==> src/rtl/fan_pwm_driver.sv <==
// rtl/fan_pwm_driver.sv - saturating PID-to-PWM fan output stage with kick-start
// Duty updates are latched at PWM period boundaries only; a stopped fan is kicked at 100%.
module fan_pwm_driver #(
  parameter int PID_BITWIDTH  = 5,
  parameter int DUTY_BITWIDTH = 4,
  parameter int CLK_DIV       = 3,
  parameter int MIN_DUTY      = 3,
  parameter int KICK_PERIODS  = 4
) (
  input  logic                            clk,
  input  logic                            rst_n,
  input  logic                            ena,
  input  logic signed [PID_BITWIDTH-1:0]  pid_val,
  input  logic                            pid_valid,
  output logic                            pwm_out,
  output logic [DUTY_BITWIDTH-1:0]        duty_out,
  output logic                            kick_active,
  output logic                            period_start
);

  localparam int PRE_W = (CLK_DIV > 1) ? $clog2(CLK_DIV) : 1;
  localparam int KC_W  = (KICK_PERIODS > 1) ? $clog2(KICK_PERIODS) : 1;
  localparam logic [PRE_W-1:0]         PRE_MAX   = PRE_W'(CLK_DIV - 1);
  localparam logic [DUTY_BITWIDTH-1:0] DUTY_MAX  = '1;
  localparam logic [KC_W-1:0]          KICK_LOAD = KC_W'(KICK_PERIODS - 1);
  localparam logic [31:0]              SAT_HI    = 32'((2 ** DUTY_BITWIDTH) - 1);
  localparam logic [31:0]              SAT_LO    = 32'(MIN_DUTY);

  typedef enum logic [1:0] {
    ST_STOP = 2'd0,
    ST_KICK = 2'd1,
    ST_RUN  = 2'd2
  } state_t;

  state_t                     r_state;
  state_t                     w_state_next;
  logic [PRE_W-1:0]           r_presc;
  logic [DUTY_BITWIDTH-1:0]   r_slot;
  logic [DUTY_BITWIDTH-1:0]   r_shadow;
  logic [DUTY_BITWIDTH-1:0]   r_duty;
  logic [DUTY_BITWIDTH-1:0]   w_duty_next;
  logic [KC_W-1:0]            r_kick_cnt;
  logic [KC_W-1:0]            w_kick_next;
  logic                       r_pwm;
  logic                       r_ps;
  logic                       w_pwm_next;
  logic                       w_tick;
  logic                       w_boundary;
  logic [31:0]                w_pid_mag;
  logic [DUTY_BITWIDTH-1:0]   w_sat;

  assign w_tick     = (r_presc == PRE_MAX);
  assign w_boundary = w_tick && (r_slot == DUTY_MAX);

  // Magnitude of a non-negative request; the sign bit is handled separately.
  assign w_pid_mag = 32'(pid_val[PID_BITWIDTH-2:0]);

  always_comb begin
    w_sat = '0;
    if (pid_val[PID_BITWIDTH-1]) begin
      w_sat = '0;
    end else if (w_pid_mag > SAT_HI) begin
      w_sat = DUTY_MAX;
    end else if ((w_pid_mag != 32'd0) && (w_pid_mag < SAT_LO)) begin
      w_sat = DUTY_BITWIDTH'(MIN_DUTY);
    end else begin
      w_sat = DUTY_BITWIDTH'(w_pid_mag);
    end
  end

  always_comb begin
    w_state_next = r_state;
    w_kick_next  = r_kick_cnt;
    w_duty_next  = r_duty;
    if (w_boundary) begin
      case (r_state)
        ST_STOP: begin
          if (r_shadow != '0) begin
            w_state_next = ST_KICK;
            w_kick_next  = KICK_LOAD;
          end
        end
        ST_KICK: begin
          if (r_kick_cnt != '0) begin
            w_kick_next = r_kick_cnt - KC_W'(1);
          end else if (r_shadow == '0) begin
            w_state_next = ST_STOP;
            w_duty_next  = '0;
          end else begin
            w_state_next = ST_RUN;
            w_duty_next  = r_shadow;
          end
        end
        ST_RUN: begin
          if (r_shadow == '0) begin
            w_state_next = ST_STOP;
            w_duty_next  = '0;
          end else begin
            w_duty_next = r_shadow;
          end
        end
        default: begin
          w_state_next = ST_STOP;
          w_duty_next  = '0;
        end
      endcase
    end
  end

  always_comb begin
    w_pwm_next = 1'b0;
    case (r_state)
      ST_KICK: w_pwm_next = 1'b1;
      ST_RUN:  w_pwm_next = (r_slot < r_duty);
      default: w_pwm_next = 1'b0;
    endcase
  end

  always_ff @(posedge clk) begin
    if (!rst_n) begin
      r_state    <= ST_STOP;
      r_presc    <= '0;
      r_slot     <= '0;
      r_shadow   <= '0;
      r_duty     <= '0;
      r_kick_cnt <= '0;
      r_pwm      <= 1'b0;
      r_ps       <= 1'b0;
    end else if (ena) begin
      r_presc    <= w_tick ? '0 : r_presc + PRE_W'(1);
      if (w_tick) begin
        r_slot <= r_slot + DUTY_BITWIDTH'(1);
      end
      r_state    <= w_state_next;
      r_kick_cnt <= w_kick_next;
      r_duty     <= w_duty_next;
      r_pwm      <= w_pwm_next;
      r_ps       <= w_boundary;
      // The boundary decision above sees the pre-update shadow value.
      if (pid_valid) begin
        r_shadow <= w_sat;
      end
    end
  end

  // Registered outputs hold while disabled and are masked so the pin stays low.
  assign pwm_out      = r_pwm & ena;
  assign period_start = r_ps & ena;
  assign kick_active  = (r_state == ST_KICK);

  always_comb begin
    duty_out = '0;
    case (r_state)
      ST_KICK: duty_out = DUTY_MAX;
      ST_RUN:  duty_out = r_duty;
      default: duty_out = '0;
    endcase
  end

endmodule

==> config.mk <==
export PLATFORM = ihp-sg13g2
export DESIGN_NAME = fan_pwm_driver
export DESIGN_NICKNAME = d
export VERILOG_FILES = /design/src/rtl/fan_pwm_driver.sv
export SDC_FILE = /design/constraint.sdc
export NUM_CORES = 1
export LEC_CHECK = 0
export BUFFER_PORTS_ARGS = -buffer_cell sg13g2_buf_2
export CORE_UTILIZATION = 45
export CTS_BUF_LIST = sg13g2_buf_2
export CTS_CLUSTER_DIAMETER = 150
export CTS_CLUSTER_SIZE = 6
export DETAILED_ROUTE_END_ITERATION = 10
export GPL_ROUTABILITY_DRIVEN = 0
export GPL_TIMING_DRIVEN = 1
export PLACE_DENSITY = 0.72
export SYNTH_ARGS = -nofsm -noshare
export SYNTH_HDL_FRONTEND = slang
export SYNTH_SLANG_ARGS = --single-unit
==> constraint.sdc <==
create_clock -name clk -period 1.92 [get_ports clk]
set_input_delay 0.288 -clock clk [delete_from_list [all_inputs] [get_ports clk]]
set_output_delay 0.288 -clock clk [all_outputs]
set_load 0.03 [all_outputs]
==> ihp-sg13g2_excerpts/config.mk <==
# Excerpt of ihp-sg13g2/config.mk
# The design's config.mk overrides what is set with ?=.
export DONT_USE_CELLS += \
sg13g2_lgcp_1 \
sg13g2_sighold \
sg13g2_slgcp_1 \
sg13g2_dfrbp_2
export CORE_MARGIN ?= 17.5
export PLACE_DENSITY ?= 0.65
export MIN_ROUTING_LAYER    ?= Metal2
export MAX_ROUTING_LAYER    ?= Metal5
==> ihp-sg13g2_excerpts/tech.lef <==
# Excerpt of ihp-sg13g2/lef/sg13g2_tech.lef
LAYER Metal2
  TYPE ROUTING ;
  DIRECTION VERTICAL ;
  PITCH 0.48 ;
  WIDTH 0.20 ;
END Metal2
LAYER Metal3
  TYPE ROUTING ;
  DIRECTION HORIZONTAL ;
  PITCH 0.42 ;
  WIDTH 0.20 ;
END Metal3
LAYER Metal4
  TYPE ROUTING ;
  DIRECTION VERTICAL ;
  PITCH 0.48 ;
  WIDTH 0.20 ;
END Metal4
LAYER Metal5
  TYPE ROUTING ;
  DIRECTION HORIZONTAL ;
  PITCH 0.42 ;
  WIDTH 0.20 ;
END Metal5
# Excerpt of ihp-sg13g2/lef/sg13g2_stdcell.lef
SITE CoreSite
  CLASS CORE ;
  SIZE 0.48 BY 3.78 ;
END CoreSite
==> ihp-sg13g2_excerpts/setRC.tcl <==
# Excerpt of ihp-sg13g2/setRC.tcl
# kohm/um and pF/um, for estimates until the routed wires are extracted.
set_layer_rc -layer Metal2 -resistance 2.53519E-03 -capacitance 1.69121E-04
set_layer_rc -layer Metal3 -resistance 1.54329E-03 -capacitance 1.82832E-04
set_layer_rc -layer Metal4 -resistance 6.31424E-04 -capacitance 1.66454E-04
set_layer_rc -layer Metal5 -resistance 6.84051E-04 -capacitance 8.57431E-05
set_wire_rc -signal -resistance 2.07259E-03 -capacitance 1.73072E-04
set_wire_rc -clock -resistance 2.48603E-03 -capacitance 1.44812E-04
==> ihp-sg13g2_excerpts/cells.lib <==
/* Excerpt of the cell library that the flow read, with its values unchanged. Cells: for some kinds
   of gate, the type with the most instances after synthesis. Some cells of the worst setup path
   after layout are included. Delay tables are given for some arcs of that path, cut to the rows and
   columns near its slews and loads. Of an arc's conditions, only those that set its delay on the
   path are kept. Everything else is left out. */
/* ihp-sg13g2/lib/sg13g2_stdcell_typ_1p20V_25C.lib */
library (sg13g2_stdcell_typ_1p20V_25C) {
  delay_model : table_lookup;
  capacitive_load_unit (1,pf);
  leakage_power_unit : "1pW";
  time_unit : "1ns";
  voltage_unit : "1V";
  input_threshold_pct_fall : 50;
  input_threshold_pct_rise : 50;
  nom_temperature : 25;
  nom_voltage : 1.2;
  output_threshold_pct_fall : 50;
  output_threshold_pct_rise : 50;
  slew_lower_threshold_pct_fall : 20;
  slew_lower_threshold_pct_rise : 20;
  slew_upper_threshold_pct_fall : 80;
  slew_upper_threshold_pct_rise : 80;
  operating_conditions (sg13g2_stdcell_typ_1p20V_25C) {
    process : 1;
    temperature : 25;
    voltage : 1.2;
  }
  lu_table_template (TIMING_DELAY_7x7ds1) {
    variable_1 : input_net_transition;
    variable_2 : total_output_net_capacitance;
  }
  cell (sg13g2_a21o_1) {
    area : 12.7008;
    pin (X) {
      direction : "output";
      function : "((A1*A2)+B1)";
      timing () {
        related_pin : "A2";
        timing_sense : positive_unate;
        timing_type : combinational;
        when : "!B1";
        cell_rise (TIMING_DELAY_7x7ds1) {
          index_1 ("0.0966, 0.174, 0.3294");
          index_2 ("0.001, 0.0234");
          values ( \
            "0.117911, 0.188922", \
            "0.142171, 0.214277", \
            "0.17877, 0.252846" \
          );
        }
      }
    }
    pin (A1) {
      direction : "input";
      capacitance : 0.00271758;
    }
    pin (A2) {
      direction : "input";
      capacitance : 0.00280734;
    }
    pin (B1) {
      direction : "input";
      capacitance : 0.00263163;
    }
  }
  cell (sg13g2_a21oi_1) {
    area : 9.072;
    cell_leakage_power : 114.477;
    pin (Y) {
      direction : "output";
      function : "!((A1*A2)+B1)";
    }
    pin (A1) {
      direction : "input";
      capacitance : 0.00301392;
    }
    pin (A2) {
      direction : "input";
      capacitance : 0.00304949;
    }
    pin (B1) {
      direction : "input";
      capacitance : 0.00287829;
    }
  }
  cell (sg13g2_buf_2) {
    area : 9.072;
    pin (X) {
      direction : "output";
      function : "A";
      timing () {
        related_pin : "A";
        timing_sense : positive_unate;
        timing_type : combinational;
        cell_rise (TIMING_DELAY_7x7ds1) {
          index_1 ("0.0186, 0.0966");
          index_2 ("0.001, 0.0468");
          values ( \
            "0.0560683, 0.126202", \
            "0.0935084, 0.164723" \
          );
        }
      }
    }
    pin (A) {
      direction : "input";
      capacitance : 0.00261926;
    }
  }
  cell (sg13g2_dfrbpq_1) {
    area : 48.9888;
    cell_leakage_power : 510.516;
    pin (Q) {
      direction : "output";
      function : "IQ";
      timing () {
        related_pin : "CLK";
        timing_sense : non_unate;
        timing_type : rising_edge;
        cell_rise (TIMING_DELAY_7x7ds1) {
          index_1 ("0.0186, 0.0966, 0.174");
          index_2 ("0.001, 0.0234, 0.039");
          values ( \
            "0.156312, 0.221556, 0.264872", \
            "0.193883, 0.259702, 0.303134", \
            "0.219552, 0.28525, 0.328671" \
          );
        }
      }
    }
    pin (CLK) {
      direction : "input";
      capacitance : 0.00276968;
    }
    pin (D) {
      direction : "input";
      capacitance : 0.00141962;
    }
    pin (RESET_B) {
      direction : "input";
      capacitance : 0.00508666;
    }
    ff (IQ,IQN) {
      clear : "RESET_B'";
      clocked_on : "CLK";
      next_state : "D";
    }
  }
  cell (sg13g2_nor2_1) {
    area : 7.2576;
    cell_leakage_power : 82.9235;
    pin (Y) {
      direction : "output";
      function : "!(A+B)";
    }
    pin (A) {
      direction : "input";
      capacitance : 0.00304068;
    }
    pin (B) {
      direction : "input";
      capacitance : 0.00291906;
    }
  }
  cell (sg13g2_nor2b_1) {
    area : 9.072;
    pin (Y) {
      direction : "output";
      function : "!(A+!B_N)";
      timing () {
        related_pin : "B_N";
        timing_sense : positive_unate;
        timing_type : combinational;
        cell_rise (TIMING_DELAY_7x7ds1) {
          index_1 ("0.0966, 0.174");
          index_2 ("0.0234, 0.039");
          values ( \
            "0.236985, 0.327056", \
            "0.258726, 0.348764" \
          );
        }
      }
    }
    pin (A) {
      direction : "input";
      capacitance : 0.00292348;
    }
    pin (B_N) {
      direction : "input";
      capacitance : 0.00226593;
    }
  }
}
The excerpt's cells in the synthesized netlist

Cells by type:

| cell type                     | number | area (um^2) |
|---|---|---|
| dfrbpq_1                      | 20     | 979.8 |
| nor2_1                        | 16     | 116.1 |
| a21oi_1                       | 11     | 99.8 |
| a21o_1                        | 7      | 88.9 |
| nor2b_1                       | 4      | 36.3 |
| buf_2                         | 2      | 18.1 |
| types not in the excerpt (22) | 69     | 691.2 |
| all cells                     | 129    | 2,030.2 |

Slew, load and delay along the final worst setup path

Loads are pin plus wire capacitance. Wire resistance can move a delay away from a plain table lookup.

Path kind: register to output
Clock arrival at the launching flip-flop: 0.1889 ns

Arc by arc:

| cell type | timing arc | edges        | wire delay to the input (ns) | slew at the input (ns) | fanout | output load (pF) | arc delay (ns) | arrival at the output (ns) |
|---|---|---|---|---|---|---|---|---|
| dfrbpq_1  | CLK to Q   | rise to rise | 0.0000                       | 0.0561                 | 5      | 0.0232           | 0.2390         | 0.4279 |
| nor2b_1   | B_N to Y   | rise to rise | 0.0004                       | 0.1003                 | 6      | 0.0264           | 0.2554         | 0.6836 |
| a21o_1    | A2 to X    | rise to rise | 0.0004                       | 0.2304                 | 1      | 0.0041           | 0.1655         | 0.8495 |
| buf_2     | A to X     | rise to rise | 0.0000                       | 0.0356                 | 1      | 0.0334           | 0.1136         | 0.9631 |

Data arrival time: 0.9637 ns
Required time: 1.6320 ns
Path slack: 0.6683 ns

==> impl_results.md <==
- Total negative slack: 0 ps
- Share of cells above drive strength 1: 0.131
- Max-slew headroom: 0.895
- Tap Cells: 0
- Setup-failing EPs final: 0
- Hold Buf Count CTS: 0
- Wire per inst: between 15 and 20 um
- RSZ-0062 raised after global routing: no
- Metal3 WL: 1410 um
- Clk pin slew, worst setup/hold paths: 60 ps
- Hold Path Class: in2reg
- Prevailing post-synth register cell: dfrbpq_1
- Worst Path Max Fanout: 6
- Core Box Area: 4290 um^2
- Fin nets: ~180
- Crit path capture type: output port
- DRC violations left: 0
- Sw Pwr: 0.000107 W
- Power Density: 317 nW/um^2
- Die Wd: approximately 100 um
- Clock latency on the worst-skew pair: 190 ps
- Largest net degree at the start of global routing: 9
- Compound-Gate Fraction of Synth Area: 0.136
- Main combinational cell family by area after synthesis: simple AND/OR/NAND/NOR gates
- Xor and xnor fraction of the mapped netlist area: 0.0286
- Worst Slack Setup Final: 668 ps
- Vias in the first global route: ~940
- CP Class: reg2out
- Largest area contributor in the netlist: dfrbpq_1
- HPWL after detailed placement: 2620 um
- Drt first pass iters: 4
- Post-cts resize count: 0
- DP Cell Count: around 160
- Mean Syn Cell Area: 15.7 um^2
- Critical Path Source Type: flip-flop
- Post-DRT Antenna Nets: 0
- Clock Skew: 6.36 ps
- Cells after Synth: 129
- Max-fanout violation count: 0
- Flop and latch count out of synthesis: 20
- Least-Margin Pin Slew: 264 ps
- Metal2 wire length: 1770 um
- Tcrit/Tclk final: 0.652
- Post-synth top cells: 20 x dfrbpq_1, 16 x nor2_1, 11 x a21oi_1, 10 x nand2b_1, 8 x nor3_1
- Global route total overflow: 0
- Metal4 WL: approximately 94 um
- Comb pwr share: 0.051
- Global-route wire length before repair: ~5600 um
- Slew Viols, Final: 0
- H-Tree Depth: 2
- Clk root buf: buf_2
- Die Ht: approximately 100 um
- Design Area, Final: 2340 um^2
- CTS tree: done
- Sequential share of the synthesized area: 0.483
- Most common cell in the netlist: dfrbpq_1
- Post-synthesis mux area share: 0.0357
- Total clock sinks: 20
- Fmax: around 800 MHz
- Total CTS buffers: 5
- Synth top area share: 0.483
- Final wirelength: 3290 um
- Critical Path AT: approximately 960 ps
- Max Cap Viol: 0
- Leakage power: 127 nW
- Fin crit period: 1250 ps
- Placement Rows: 17
- Min Hold Slack: 289 ps
- Clk pwr share: 0.179
- Starting Density: 0.474
- # IOs: 16
- VDD IR max: about 0.0020 V
- DR vias/cell: 5.60
- # diodes: 0
- Initial antenna violation count: 0
- Place WS: 630 ps
- Placed cell area: 2290 um^2
- Internal power: ~0.00063 W
- Critical Path RT: approximately 1600 ps
- Switching Fraction: 0.144
- Area Growth Syn to Fin: 15.2%
- Die Area: 10,400 um^2
- Simple-gate share of the synthesized area: 0.272
- Post-Syn Area: 2030 um^2
- Outcome: finished, final reports clean
- Synth unique cells: 28
- Top post-synthesis cells by area: dfrbpq_1 48%, nor2_1 5.7%, a21oi_1 4.9%
- Post-CTS setup buffer count: 0
- Final non-filler cell total: 168
- Global-route usage over all layers: 0.0483
- Via count: between 900 and 1,000
- Port Buffers: 15
- Seq pwr share: 0.770
- Synth Warn #: 1
- Clock Tree Buf Depth: 2
- Number of DRC markers in iteration 0: 85
- Final Hold Viols: 0
## layer usage
| layer | track usage | vias to the layer above | share of wire |
|---|---|---|---|
| Metal1 | - | 513 | - |
| Metal2 | 0.123 | 399 | 0.54 |
| Metal3 | 0.0764 | 26 | 0.43 |
| Metal4 | 0 | 2 | 0.029 |
| Metal5 | 0 | - | 0.0027 |
## cells in the final DEF (no fill, tap or decap)
cell type / count
a21o_1: 7
a21oi_1: 11
a22oi_1: 3
and2_1: 5
and3_1: 4
and4_1: 1
buf_1: 4
buf_2: 20
dfrbpq_1: 20
inv_1: 7
inv_2: 1
mux2_1: 4
nand2_1: 5
nand2b_1: 10
nand3_1: 2
nand3b_1: 1
nand4_1: 1
nor2_1: 16
nor2_2: 1
nor2b_1: 4
nor3_1: 8
o21ai_1: 6
or2_1: 1
or3_1: 1
or4_1: 1
tiehi: 20
xnor2_1: 4
## flip-flops by register name, summed over array words and instances, names as in the netlist
name        cells
r_duty          4
r_kick_cnt      2
r_presc         2
r_ps            1
r_pwm           1
r_shadow        4
r_slot          4
r_state         2
## final cells by class
class | count | area [um^2]
Inverter | 8 | 45.4
Multi-Input combinational cell | 96 | 958
Timing Repair Buffer | 19 | 165
Fill cell | 255 | 1950
Tie cell | 20 | 145
Sequential cell | 20 | 980
Clock buffer | 5 | 45.4
## cell families after synthesis
group                  after synthesis
buffers and inverters               12
flip-flops                          20
XOR/XNOR                             4
multiplexers                         4
AO/OA/AOI/OAI                       27
AND/OR/NAND/NOR                     61
other                                1
## worst paths after layout
path / from / depth (start not counted) / slack [ps] / endpoint
max: r_state[1] / 3 / 670 / duty_out[2]
min: rst_n / 3 / 290 / r_kick_cnt[1]
max reg2reg: r_presc[0] / 4 / 750 / r_duty[3]
min reg2reg: r_shadow[2] / 2 / 330 / r_shadow[2]
## power by group through the flow
| stage | registers (W) | logic (W) | clock network, W |
|---|---|---|---|
| 2_1_floorplan | 0.000579 | 0.0000255 | 0 |
| 3_3_place_gp | 0.000579 | 0.0000351 | 0 |
| 3_5_place_dp | 0.000580 | 0.0000368 | 0 |
| 4_1_cts | 0.000570 | 0.0000369 | 0.000138 |
| 5_1_grt | 0.000570 | 0.0000430 | 0.000152 |
| 6_report | 0.000571 | 0.0000374 | 0.000133 |
## stage by stage
step,utilization,power (W)
3_5_place_dp,0.535,0.000616
5_1_grt,0.545,0.000764
2_1_floorplan,-,0.000604
4_1_cts,0.545,0.000745
6_report,0.545,0.000741
3_3_place_gp,0.535,0.000615
## critical path, stage by stage, from the launching register on
cell      delay (ps)
dfrbpq_1         240
nor2b_1          260
a21o_1           170
buf_2            110
No activity file was read; power rests on OpenSTA's default activity.
